[config.mk]
export PLATFORM = ihp-sg13g2
export DESIGN_NAME = l2_arbiter
export DESIGN_NICKNAME = d
export VERILOG_FILES = /design/src/rtl/l2_arbiter_pkg.sv /design/src/rtl/l2_arbiter_control.sv /design/src/rtl/l2_arbiter.sv
export SDC_FILE = /design/constraint.sdc
export NUM_CORES = 1
export LEC_CHECK = 0
export BUFFER_PORTS_ARGS = -buffer_cell sg13g2_buf_4
export CORE_ASPECT_RATIO = 1.4
export CORE_MARGIN = 30
export CORE_UTILIZATION = 37
export CTS_CLUSTER_SIZE = 7
export DETAILED_ROUTE_END_ITERATION = 10
export PLACE_DENSITY_LB_ADDON = 0.3
export SETUP_SLACK_MARGIN = 0.05
export SLEW_MARGIN = 20
export SYNTH_ARGS = -nofsm -noshare
export SYNTH_HDL_FRONTEND = slang
export SYNTH_SLANG_ARGS = --single-unit
export TNS_END_PERCENT = 100
[constraint.sdc]
create_clock -name clk -period 1.1 [get_ports clk]
set_clock_uncertainty 0.1 [all_clocks]
set_input_delay 0.11 -clock clk [delete_from_list [all_inputs] [get_ports clk]]
set_output_delay 0.11 -clock clk [all_outputs]
set_load 0.005 [all_outputs]
[src/rtl/l2_arbiter_pkg.sv]
// Shared LC-3b memory-side types used by the L1/L2 arbiter.
package l2_arbiter_pkg;
  typedef logic [15:0]  lc3b_word;
  typedef logic [127:0] lc3b_cacheline;

  typedef enum logic [1:0] {IDLE, SERVE_I, SERVE_D, DRAIN} lc3b_arb_state;
  typedef enum logic       {GRANT_I, GRANT_D}              lc3b_arb_grant;
endpackage

[src/rtl/l2_arbiter_control.sv]
// Arbiter FSM: picks a requester in IDLE, waits for l2_resp, then holds a drain gap.
module l2_arbiter_control
  import l2_arbiter_pkg::*;
#(
  parameter int ROUND_ROBIN  = 1,
  parameter int DRAIN_CYCLES = 2
) (
  input  logic          clk,
  input  logic          rst_n,
  input  logic          i_req_i,
  input  logic          d_req_i,
  input  logic          l2_resp_i,
  output lc3b_arb_state state_o,
  output lc3b_arb_grant grant_o,
  output logic          load_o,
  output logic          clear_o,
  output logic          conflict_o
);
  lc3b_arb_state state_q, state_d;
  lc3b_arb_grant last_q, last_d, grant;
  logic [1:0]    cnt_q, cnt_d;
  logic          conflict_q, conflict_d;

  always_ff @(posedge clk or negedge rst_n) begin
    if (!rst_n) begin
      state_q    <= IDLE;
      last_q     <= GRANT_I;
      cnt_q      <= 2'd0;
      conflict_q <= 1'b0;
    end else begin
      state_q    <= state_d;
      last_q     <= last_d;
      cnt_q      <= cnt_d;
      conflict_q <= conflict_d;
    end
  end

  always_comb begin
    state_d    = state_q;
    last_d     = last_q;
    cnt_d      = cnt_q;
    conflict_d = 1'b0;
    grant      = GRANT_I;
    load_o     = 1'b0;
    clear_o    = 1'b0;
    unique case (state_q)
      IDLE: begin
        if (i_req_i || d_req_i) begin
          load_o = 1'b1;
          if (i_req_i && d_req_i) begin
            conflict_d = 1'b1;
            // Fixed-priority mode always favours the D-cache on a tie.
            grant = (ROUND_ROBIN != 0 && last_q == GRANT_D) ? GRANT_I : GRANT_D;
          end else begin
            grant = d_req_i ? GRANT_D : GRANT_I;
          end
          state_d = (grant == GRANT_D) ? SERVE_D : SERVE_I;
        end
      end
      SERVE_I, SERVE_D: begin
        if (l2_resp_i) begin
          clear_o = 1'b1;
          last_d  = (state_q == SERVE_D) ? GRANT_D : GRANT_I;
          cnt_d   = 2'(DRAIN_CYCLES - 1);
          state_d = DRAIN;
        end
      end
      DRAIN: begin
        if (cnt_q == 2'd0) state_d = IDLE;
        else               cnt_d   = cnt_q - 2'd1;
      end
      default: state_d = IDLE;
    endcase
  end

  assign state_o    = state_q;
  assign grant_o    = grant;
  assign conflict_o = conflict_q;
endmodule

[src/rtl/l2_arbiter.sv]
// Shares the single L2 port between the I-cache and D-cache; request fields are latched at grant.
module l2_arbiter
  import l2_arbiter_pkg::*;
#(
  parameter int ROUND_ROBIN  = 1,
  parameter int DRAIN_CYCLES = 2
) (
  input  logic          clk,
  input  logic          rst_n,
  input  logic          i_read,
  input  lc3b_word      i_address,
  output logic          i_resp,
  output lc3b_cacheline i_rdata,
  input  logic          d_read,
  input  logic          d_write,
  input  lc3b_word      d_address,
  input  lc3b_cacheline d_wdata,
  output logic          d_resp,
  output lc3b_cacheline d_rdata,
  output logic          l2_read,
  output logic          l2_write,
  output lc3b_word      l2_address,
  output lc3b_cacheline l2_wdata,
  input  logic          l2_resp,
  input  lc3b_cacheline l2_rdata,
  output logic          conflict_inc
);
  lc3b_arb_state state;
  lc3b_arb_grant grant;
  logic          load, clear;
  logic          read_q, write_q;
  lc3b_word      addr_q;
  lc3b_cacheline wdata_q;

  l2_arbiter_control #(
    .ROUND_ROBIN (ROUND_ROBIN),
    .DRAIN_CYCLES(DRAIN_CYCLES)
  ) u_ctrl (
    .clk       (clk),
    .rst_n     (rst_n),
    .i_req_i   (i_read),
    .d_req_i   (d_read | d_write),
    .l2_resp_i (l2_resp),
    .state_o   (state),
    .grant_o   (grant),
    .load_o    (load),
    .clear_o   (clear),
    .conflict_o(conflict_inc)
  );

  always_ff @(posedge clk or negedge rst_n) begin
    if (!rst_n) begin
      read_q  <= 1'b0;
      write_q <= 1'b0;
      addr_q  <= '0;
      wdata_q <= '0;
    end else if (load) begin
      if (grant == GRANT_D) begin
        addr_q  <= d_address;
        wdata_q <= d_wdata;
        // Read+write together is illegal from the D-cache; the write wins.
        read_q  <= d_read & ~d_write;
        write_q <= d_write;
      end else begin
        addr_q  <= i_address;
        read_q  <= 1'b1;
        write_q <= 1'b0;
      end
    end else if (clear) begin
      read_q  <= 1'b0;
      write_q <= 1'b0;
    end
  end

  assign l2_read    = read_q;
  assign l2_write   = write_q;
  assign l2_address = addr_q;
  assign l2_wdata   = wdata_q;

  assign i_resp  = (state == SERVE_I) & l2_resp;
  assign d_resp  = (state == SERVE_D) & l2_resp;
  assign i_rdata = l2_rdata;
  assign d_rdata = l2_rdata;
endmodule

==> results of run 1 <==
stage by stage:
stage,setup slack (ns),utilization
finish,-0.101,0.626
global route,-0.174,0.626
CTS,-0.121,0.623
detailed placement,-0.250,0.471
global placement,-0.0742,0.471
floorplan,-0.00373,-
kinds of logic (layout without fill, tap and decap cells):
logic type / Yosys count / count (layout) / share of synthesized area
AND/OR/NAND/NOR: 40 / 40 / 0.0267
multiplexers: 128 / 128 / 0.178
flip-flops: 152 / 152 / 0.570
AO/OA/AOI/OAI: 42 / 42 / 0.0330
buffers and inverters: 298 / 649 / 0.192
XOR/XNOR: 1 / 1 / 0.00111
routing by layer:
metal,vias to the layer above,routed length (um)
Metal2,2908,21300
Metal1,2767,-
Metal3,137,21300
Metal5,-,2
Metal4,2,531
how the worst min path moves through the flow:
| stage | from | endpoint | slack, ns |
|---|---|---|---|
| 2_1_floorplan | i_read | u_ctrl.conflict_o | 0.10 |
| 3_3_place_gp | l2_rdata[2] | d_rdata[2] | 0.12 |
| 3_5_place_dp | l2_rdata[2] | d_rdata[2] | 0.12 |
| 4_1_cts | d_write | u_ctrl.conflict_o | 0.06 |
| 5_1_grt | d_write | u_ctrl.conflict_o | 0.06 |
| 6_report | d_write | u_ctrl.conflict_o | 0.08 |
critical path, stage by stage (launching register included):
cell and delay [ns]:
dfrbpq_2 0.20, buf_8 0.08, buf_16 0.07, inv_8 0.02, and3_2 0.16, buf_8 0.08
state kept, by name, summed over array words and instances (netlist names):
signal / count
l2_address: 16
l2_read: 1
l2_wdata: 128
l2_write: 1
u_ctrl.cnt_q: 2
u_ctrl.conflict_o: 1
u_ctrl.last_q: 1
u_ctrl.state_o: 2
power by group through the flow:
stage / sequential, mW / clock, mW / combinational, mW
final: 12.3 / 6.28 / 9.17
after global routing: 12.5 / 6.62 / 9.77
after CTS: 12.3 / 6.32 / 9.01
after detailed placement: 12.3 / 0 / 7.64
after global placement: 12.3 / 0 / 7.50
after floorplan: 12.0 / 0 / 3.25
placed cells by master (no fill, tap or decap), types with 3 or more instances in the layout:
| cell | Yosys | layout |
|---|---|---|
| a21oi_1 | 17 | 3 |
| a21oi_2 | 2 | 16 |
| a22oi_1 | 17 | 17 |
| buf_1 | 256 | 32 |
| buf_16 | 3 | 48 |
| buf_2 | 4 | 15 |
| buf_4 | 3 | 315 |
| buf_8 | 14 | 48 |
| dfrbpq_1 | 152 | 151 |
| dlygate4sd3_1 | 0 | 165 |
| inv_1 | 18 | 25 |
| mux2_1 | 128 | 128 |
| nand2_1 | 18 | 16 |
| nor2_1 | 5 | 3 |
| nor2b_1 | 4 | 4 |
| o21ai_1 | 4 | 4 |
timing repair:
item | in CTS | in global routing
setup buffers | 10 | 5
hold buffers | 165 | 0
gates resized for setup | 67 | 15
endpoints found under the setup margin | 149 | 150
gates cloned | 0 | 0
endpoints found under the hold margin | 153 | 0
pin swaps | 18 | 14
final cells by class:
type,instances,area (um^2)
clock buffers,49,1500
clock inverters,8,43.5
fillers,1450,13000
inverters,18,111
multi-input cells,211,3210
flip-flops and latches,152,7450
repair buffers,574,9440
==> metrics.yaml, run 1 <==
maxSlewHeadroom: 0.899
vias: 5814
antenna-diode-count: 0
yosys.area.top_type_share: 0.570
hold_depth: 5
drtIter0Drc: 297
critPathKind: "flop to primary output"
yosysTopAreaCell: "dfrbpq_1"
numCtsBuffers: 49
place.gp.congestion: 0.624
tritoncts: "built"
clk_latency_ns: 0.37
rrSetupSlack_ns: -0.08
fin_nets: 1300
grt_util_metal3: 0.162
antenna_found_initial: 0
finalNonFillerCells: 1012
hold_viol_final: 0
reg2reg_depth: 6
portBuffers: 314
grt_pass1_wl_mm: 59.8
yosysUniqueCellTypes: 27
drive_gt1_frac: 0.446
p_leak_nw: 1130
start_util: 0.376
yosysMostFrequentCell: "buf_1"
switchingPower_mw: 5.95
rows: 58
fp.dieW_um: 219
clk_pin_slew_worst_paths_ns: 0.03
p_sw_frac: 0.214
dp_hpwl_mm: 31.9
slew_viol_final: 0
synth-seq-area-share: 0.570
crit_arrival_ns: 0.99
max-cap-violations: 0
placed_area_um2: 16400
wl_mm: 43.1
ys_warn_count: 1
min_period_over_period: 1.09
hold_path.class: "input pin to flop"
failed_checks: "max-fanout violations, negative setup slack"
place_inst: 777
top_usage_layer: "Metal2"
critPathRequiredTime_ns: 0.89
crit_path_start: "u_ctrl.state_o[0]"
grt_pass1_vias: 6637
first_pass_iters: 6
finalInstanceArea_um2: 21800
clock-sinks: 152
max_freq_ghz: 0.833
netlist_instances: 661
worst_slack_ns: -0.101
outcome: "finished, violations left"
yosys-top-cells-count: "256 x buf_1, 152 x dfrbpq_1, 128 x mux2_1"
gr-usage-metal2: 0.201
wl_per_cell_um: 42.6
track_usage: 0.0906
holdWs_ns: 0.0759
setup_tns_ns: -6.91
synth_flop_cell: "dfrbpq_1"
path_max_fanout: 4
area_growth_pct: 66.5
ctsRootBufferMaster: "buf_8"
syn_area_um2: 13100
taps: 0
drt-vias-per-instance: 5.75
clockBufferDepth: 3
grt.metal4_usage: 0.00293
core_um2: 34700
intPower_mw: 21.8
setup_viol: 141
drv_fanout: 1
ir_worst_vdd_v: 0.00899
grt_max_degree: 17
r2r_end: "l2_wdata[67]"
die_y_um: 282
num_io_pins: 699
syn-num-nets: 955
pwr-share-clk: 0.226
total_power_mw: 27.8
ys_ff_latch: 152
p_comb_frac: 0.330
rsz0062_at_grt: "true"
cts_max_level: 5
overflow: 0
worstReg2RegStart: "u_ctrl.last_q"
synthTopCellsByArea: "dfrbpq_1 57%, mux2_1 18%, buf_1 14%"
seqPwrFrac: 0.444
critPathCapture: "d_resp"
die-area_um2: 61800
drtAntennaViolNets: 0
drcViolationCount: 0
syn_avg_cell_area_um2: 19.8
crit_path_end_kind: "primary output"
fin_crit_ns: 1.20
startpoint_type: "flop"
powerDensity_nw_per_um2: 1280
max_slew.worst_pin.slew_ns: 0.252
Note: power is estimated with default switching activity, not from simulation.
==> run 2, diff against run 1 <==
- CORE_ASPECT_RATIO: 1.4 -> unset
==> run 2 against run 1 <==
Compared with the run above:
- non-clock buffer count up 17
- flip-flop and latch count unchanged
- via count up 2.9%
- the run still ends with max-fanout violations, negative setup slack unresolved
- maximum frequency down 0.75%
- routed wire length up 14%
==> metrics.yaml, run 2 (synthesis results as in run 1) <==
outcome: "finished, violations left"
failed_checks: "max-fanout violations, negative setup slack"
gr-usage-metal2: 0.234  # +0.0328
largest_reg_flops: 128  # unchanged
portBuffers: 314  # unchanged
overflow: 0  # unchanged
fp.dieW_um: 248  # +13%
final_cell_mix: "315 x buf_4, 164 x dlygate4sd3_1, 151 x dfrbpq_1"
area_growth_pct: 68.6
drcViolationCount: 0  # unchanged
tritoncts: "built"
grt.metal4_usage: 0.00893  # +0.00599
top_usage_layer: "Metal2"
cts_max_level: 5  # unchanged
worst_slack_ns: -0.110  # -0.00906 ns
drv_fanout: 1  # unchanged
ir_worst_vdd_v: 0.0223  # +150%
grt_util_metal3: 0.175  # +0.0133
max-cap-violations: 0  # unchanged
vias: 5985  # +2.9%
clk_pin_slew_worst_paths_ns: 0.03  # about the same
total_power_mw: 28.4  # +2.1%
clockBufferDepth: 3  # unchanged
wl_mm: 49.1  # +14%
slowest_stage: "dfrbpq_2"
first_pass_iters: 4  # -2
dp_hpwl_mm: 36.3  # +14%
final_util: 0.635  # +0.00883
antenna-diode-count: 0  # unchanged
ctsRootBufferMaster: "buf_8"
rsz0062_at_grt: "true"
finalNonFillerCells: 1029  # +1.7%
layout_commonest_cell: "buf_4"
place_inst: 780  # +0.39%
grt_pass1_wl_mm: 66.5  # +11%
antenna_found_initial: 0  # unchanged
path_max_fanout: 4  # unchanged
drt-vias-per-instance: 5.82  # +1.2%
crit_arrival_ns: 1.00  # about the same
powerDensity_nw_per_um2: 1290  # +0.83%
p_leak_nw: 1120  # -1.0%
hold_path.class: "input pin to flop"
taps: 0  # unchanged
fin_crit_ns: 1.21  # +0.00906 ns
rows: 49  # -16%
die-area_um2: 61500  # -0.52%
maxSlewHeadroom: 0.908  # +0.00836
max_freq_ghz: 0.826  # -0.75%
clk_latency_ns: 0.37  # about the same
max_slew.worst_pin.slew_ns: 0.232  # -0.0210 ns
numCtsBuffers: 49  # unchanged
drtAntennaViolNets: 0  # unchanged
critPathKind: "flop to primary output"
path_cells: "buf_8, buf_16, inv_8, and3_1, buf_2, buf_8"
grt_max_degree: 17  # unchanged
startpoint_type: "flop"
start_util: 0.377  # +0.000591
crit_path_end_kind: "primary output"
die_y_um: 248  # -12%
min_period_over_period: 1.10  # +0.00824
hold_viol_final: 0  # unchanged
slew_viol_final: 0  # unchanged
core_um2: 34700  # -0.16%
cp_common_cell: "buf_8"
critPathRequiredTime_ns: 0.89  # about the same
grt_pass1_vias: 6800  # +2.5%
drtIter0Drc: 348  # +17%
crit_path_max_incr_delay_ns: 0.19  # about the same
wl_per_cell_um: 47.8  # +12%
drive_gt1_frac: 0.446  # about the same
num_io_pins: 699  # unchanged
fin_nets: 1317  # +1.3%
setup_viol: 146  # +3.5%
place_ws_ns: -0.179  # +0.0706 ns
track_usage: 0.103  # +0.0122
clock-sinks: 152  # unchanged
place.gp.congestion: 0.623  # -0.24%
==> run 2: cell types whose count changed in the layout (fill, tap and decap cells not counted), sizes merged <==
| cell | change |
|---|---|
| buf | +18 |
| dlygate4sd3 | -1 |
==> run 2: final timing paths <==
kind | from | endpoint | slack [ns] | depth (start not counted)
max | u_ctrl.state_o[0] | d_resp | -0.11 | 6
min | d_read | u_ctrl.conflict_o | 0.08 | 5
max reg2reg | u_ctrl.last_q | l2_wdata[89] | -0.11 | 6
min reg2reg | l2_address[4] | l2_address[4] | 0.20 | 2
max in group asynchronous | rst_n | l2_wdata[47] | 0.14 | 5
min in group asynchronous | rst_n | l2_wdata[58] | 0.33 | 3
==> run 2: repair_timing <==
action                                 in CTS  in global routing
setup endpoints to repair                 151                151
endpoints found under the hold margin     158                  0
pin swaps                                  12                  9
hold buffers                              164                  0
gates resized for setup                    77                 35
setup buffers                              25                  9
==> run 2: cell type report <==
class | instances | area [um^2]
repair buffers | 591 | 9710
multi-input cells | 211 | 3210
clock inverters | 8 | 43.5
flip-flops and latches | 152 | 7450
fillers | 1396 | 12600
inverters | 18 | 111
clock buffers | 49 | 1500
==> run 2: per-layer routing <==
| metal | vias to the layer above | wire length (um) |
|---|---|---|
| Metal5 | - | 0 |
| Metal4 | 0 | 1720 |
| Metal3 | 196 | 23200 |
| Metal2 | 2995 | 24200 |
| Metal1 | 2794 | - |
==> run 2: through the flow <==
step           area [um^2]  hold slack (ns)  TNS [ns]
2_1_floorplan        13200            0.100    -0.299
3_3_place_gp         16300            0.120    -11.21
3_5_place_dp         16300            0.120    -12.75
4_1_cts              21700           0.0469     -6.01
5_1_grt              22000           0.0658    -14.40
6_report             22000           0.0786     -7.81
==> run 2: critical path, delay by kind of cell, from the launching register on <==
kind / cells / cell delay (ns)
simple gates: 1 / 0.12
buf+inv: 5 / 0.32
flops: 1 / 0.19
==> run 2: report_power, final <==
group | switching (mW) | internal [mW] | total [mW]
Clock | 2.00 | 4.33 | 6.33
Combinational | 3.21 | 6.41 | 9.62
Sequential | 1.18 | 11.2 | 12.4
Total | 6.38 | 22.0 | 28.4
==> run 3, diff against run 2 <==
- ABC_AREA: unset -> 1
==> run 3 against run 2 <==
Compared with the run above:
- largest power group unchanged
- the run still ends with max-fanout violations, negative setup slack unresolved
- clock power barely moved
- design area is 1.8% lower
- register-to-register slack better by 0.09 ns
- cell count rose by 3.7%
- hold slack better by 0.035 ns
- maximum frequency up 8.2%
- area after synthesis up 1.3%
==> metrics.yaml, run 3 <==
outcome: "finished, violations left"
failed_checks: "max-fanout violations, negative setup slack"
clockBufferDepth: 3  # unchanged
max_slew.worst_pin.slew_ns: 0.236  # +0.00468 ns
start_util: 0.379  # +0.00216
drtAntennaViolNets: 0  # unchanged
seqPwrFrac: 0.429  # -0.008
slew_viol_final: 0  # unchanged
clk_pin_slew_worst_paths_ns: 0.03  # about the same
core_um2: 34900  # +0.77%
path_buf_inv: 4  # -1
syn_avg_cell_area_um2: 18.4  # -7.0%
layout_commonest_cell: "buf_4"
wl_mm: 46.8  # -4.8%
p_comb_frac: 0.352  # +0.013
hold_viol_final: 0  # unchanged
clk_latency_ns: 0.36  # about the same
wl_per_cell_um: 43.9  # -8.1%
portBuffers: 314  # unchanged
dr_wl_metal4_mm: 2.23  # +30%
cp_common_cell: "buf_8"
cts_max_level: 5  # unchanged
fin_nets: 1355  # +2.9%
final_util: 0.619  # -0.0160
path_cells: "nor2_2, nand3_1, buf_8, buf_2, buf_8, buf_16, mux2_1"
synth_comb_area_leader: "buffers and inverters"
clock-sinks: 152  # unchanged
ys_warn_count: 1  # unchanged
rsz0062_at_grt: "true"
switchingPower_mw: 6.54  # +2.4%
place_ws_ns: -0.0249  # +0.155 ns
antenna-diode-count: 0  # unchanged
syn-num-nets: 1014  # +6.2%
yosysUniqueCellTypes: 18  # -33%
maxSlewHeadroom: 0.906  # -0.00187
crit_path_end_kind: "flop"
critPathRequiredTime_ns: 1.25  # +0.36 ns
vias: 5982  # -0.050%
grt_max_degree: 17  # unchanged
worstReg2RegStart: "u_ctrl.state_o[1]"
reg2reg_depth: 7  # +1
max-cap-violations: 0  # unchanged
crit_arrival_ns: 1.27  # +0.27 ns
fp.dieW_um: 249  # +0.51%
num_io_pins: 699  # unchanged
p_leak_nw: 1120  # +0.43%
max_freq_ghz: 0.894  # +8.2%
total_power_mw: 29.0  # +2.3%
wl_metal3_mm: 21.3  # -8.3%
pwr-share-clk: 0.219  # -0.004
syn_area_um2: 13200  # +1.3%
powerDensity_nw_per_um2: 1340  # +4.2%
ctsRootBufferMaster: "buf_8"
drt-vias-per-instance: 5.61  # -3.6%
antenna_found_initial: 0  # unchanged
critical_path.top_delay_family: "buffers and inverters"
fin_crit_ns: 1.12  # -0.0913 ns
wirelength_metal2_mm: 23.3  # -3.8%
dp_hpwl_mm: 34.9  # -3.8%
grt_pass1_vias: 6738  # -0.91%
drtIter0Drc: 271  # -22%
drive_gt1_frac: 0.414  # -0.0318
crit_path_max_incr_delay_ns: 0.19  # about the same
yosysTopAreaCell: "dfrbpq_1"
ir_worst_vdd_v: 0.0376  # +69%
netlist_instances: 720  # +8.9%
first_pass_iters: 4  # unchanged
die_y_um: 249  # +0.51%
hold_depth: 7  # +2
taps: 0  # unchanged
tritoncts: "built"
intPower_mw: 22.5  # +2.3%
area_growth_pct: 63.4
yosys.area.top_type_share: 0.562  # -0.00760
largest_reg_flops: 128  # unchanged
track_usage: 0.0960  # -0.00681
synthTopCellsByArea: "dfrbpq_1 56%, mux2_1 18%, buf_1 14%"
synth_xor_area_frac: 0  # -0.00111
numCtsBuffers: 49  # unchanged
hold_path_startpoint: "i_read"
synth.area.mux_share: 0.175  # -0.00237
yosysMostFrequentCell: "buf_1"
holdWs_ns: 0.113  # +0.0347 ns
startpoint_type: "flop"
setup_viol: 9  # -94%
drv_fanout: 1  # unchanged
place.gp.congestion: 0.602  # -3.3%
hold_path.class: "input pin to flop"
grt_pass1_wl_mm: 63.0  # -5.3%
final_cell_mix: "318 x buf_4, 165 x dlygate4sd3_1, 150 x dfrbpq_1"
drcViolationCount: 0  # unchanged
rrSetupSlack_ns: -0.02  # +0.09 ns
die-area_um2: 62100  # +1.0%
synth-seq-area-share: 0.562  # -0.00760
worst_slack_ns: -0.0189  # +0.0913 ns
r2r_end: "l2_wdata[16]"
synth_simple_gate_area_frac: 0.0648  # +0.0381
yosys-top-cells-count: "256 x buf_1, 152 x dfrbpq_1, 128 x mux2_1"
critPathKind: "flop to flop"
synth-compound-area-share: 0.00507  # -0.0279
setup_tns_ns: -0.0741  # +7.74 ns
slowest_stage: "dfrbpq_2"
worstHoldEndpoint: "u_ctrl.state_o[0]"
rows: 49  # unchanged
path_max_fanout: 8  # +4
min_period_over_period: 1.02  # -0.0830
p_sw_frac: 0.225  # about the same
overflow: 0  # unchanged
ys_ff_latch: 152  # unchanged
synth_flop_cell: "dfrbpq_1"
run 3: changes by cell type in the layout (fill, tap and decap cells not counted), moves of 5 or more:
cell     delta
nand3_1    +17
inv_1      +25
nand2_2     +5
a21oi_2    -14
buf_1      -11
nand2_1    +58
a22oi_1    -17
buf_16     -11
run 3: metal layers:
| layer | global-route usage | vias up | part of all wire |
|---|---|---|---|
| Metal5 | 0 | - | 0 |
| Metal4 | 0.0187 | 0 | 0.048 |
| Metal3 | 0.155 | 212 | 0.45 |
| Metal2 | 0.219 | 2899 | 0.50 |
| Metal1 | - | 2871 | - |
run 3: timing repair:
action / CTS / global route
hold buffers: 165 / 0
setup buffers: 10 / 5
setup endpoints to repair: 124 / 139
pin swaps: 14 / 5
hold endpoints to repair: 162 / 0
gates resized for setup: 41 / 22
run 3: kinds of logic after synthesis:
| logic type | Yosys count |
|---|---|
| DFF | 152 |
| buffers and inverters | 322 |
| and+or+nand+nor | 111 |
| AOI/OAI and AO/OA | 7 |
| muxes | 128 |
run 3: worst reg2reg max path: stages (launching register included):
cell	delay, ns
dfrbpq_2	0.19
nor2_2	0.07
nand3_1	0.14
buf_8	0.14
buf_2	0.09
buf_8	0.08
buf_16	0.08
mux2_1	0.13
run 3: final cells by class:
class | instances | area [um^2]
fill | 1526 | 13300
multi-input combinational | 246 | 3310
clock buffer | 49 | 1500
sequential | 152 | 7450
clock inverter | 8 | 43.5
timing repair buffer | 568 | 9090
inverter | 44 | 247
run 3: through the flow:
stage | cells | cell area (um^2)
6_report | 1067 | 21600
3_3_place_gp | 830 | 16600
3_5_place_dp | 830 | 16600
4_1_cts | 1062 | 21400
5_1_grt | 1067 | 21600
2_1_floorplan | 720 | 13200
run 3: power by group through the flow:
stage | logic (mW) | clock network (mW) | registers [mW]
after floorplan | 3.70 | 0 | 12.2
after CTS | 9.80 | 6.34 | 12.4
final | 10.2 | 6.36 | 12.4
after global routing | 10.9 | 6.67 | 12.7
after detailed placement | 8.61 | 0 | 12.4
after global placement | 8.56 | 0 | 12.4
run 3: worst max-delay path by stage:
stage | slack (ns) | startpoint | end | cells past startpoint
final | -0.02 | u_ctrl.state_o[1] | l2_wdata[16] | 7
after global routing | -0.05 | u_ctrl.state_o[1] | l2_address[10] | 8
after CTS | -0.03 | u_ctrl.state_o[0] | d_resp | 4
after detailed placement | -0.02 | u_ctrl.state_o[1] | l2_address[13] | 8
after global placement | -0.02 | u_ctrl.state_o[1] | l2_address[13] | 8
after floorplan | 0.07 | u_ctrl.state_o[1] | l2_read | 7
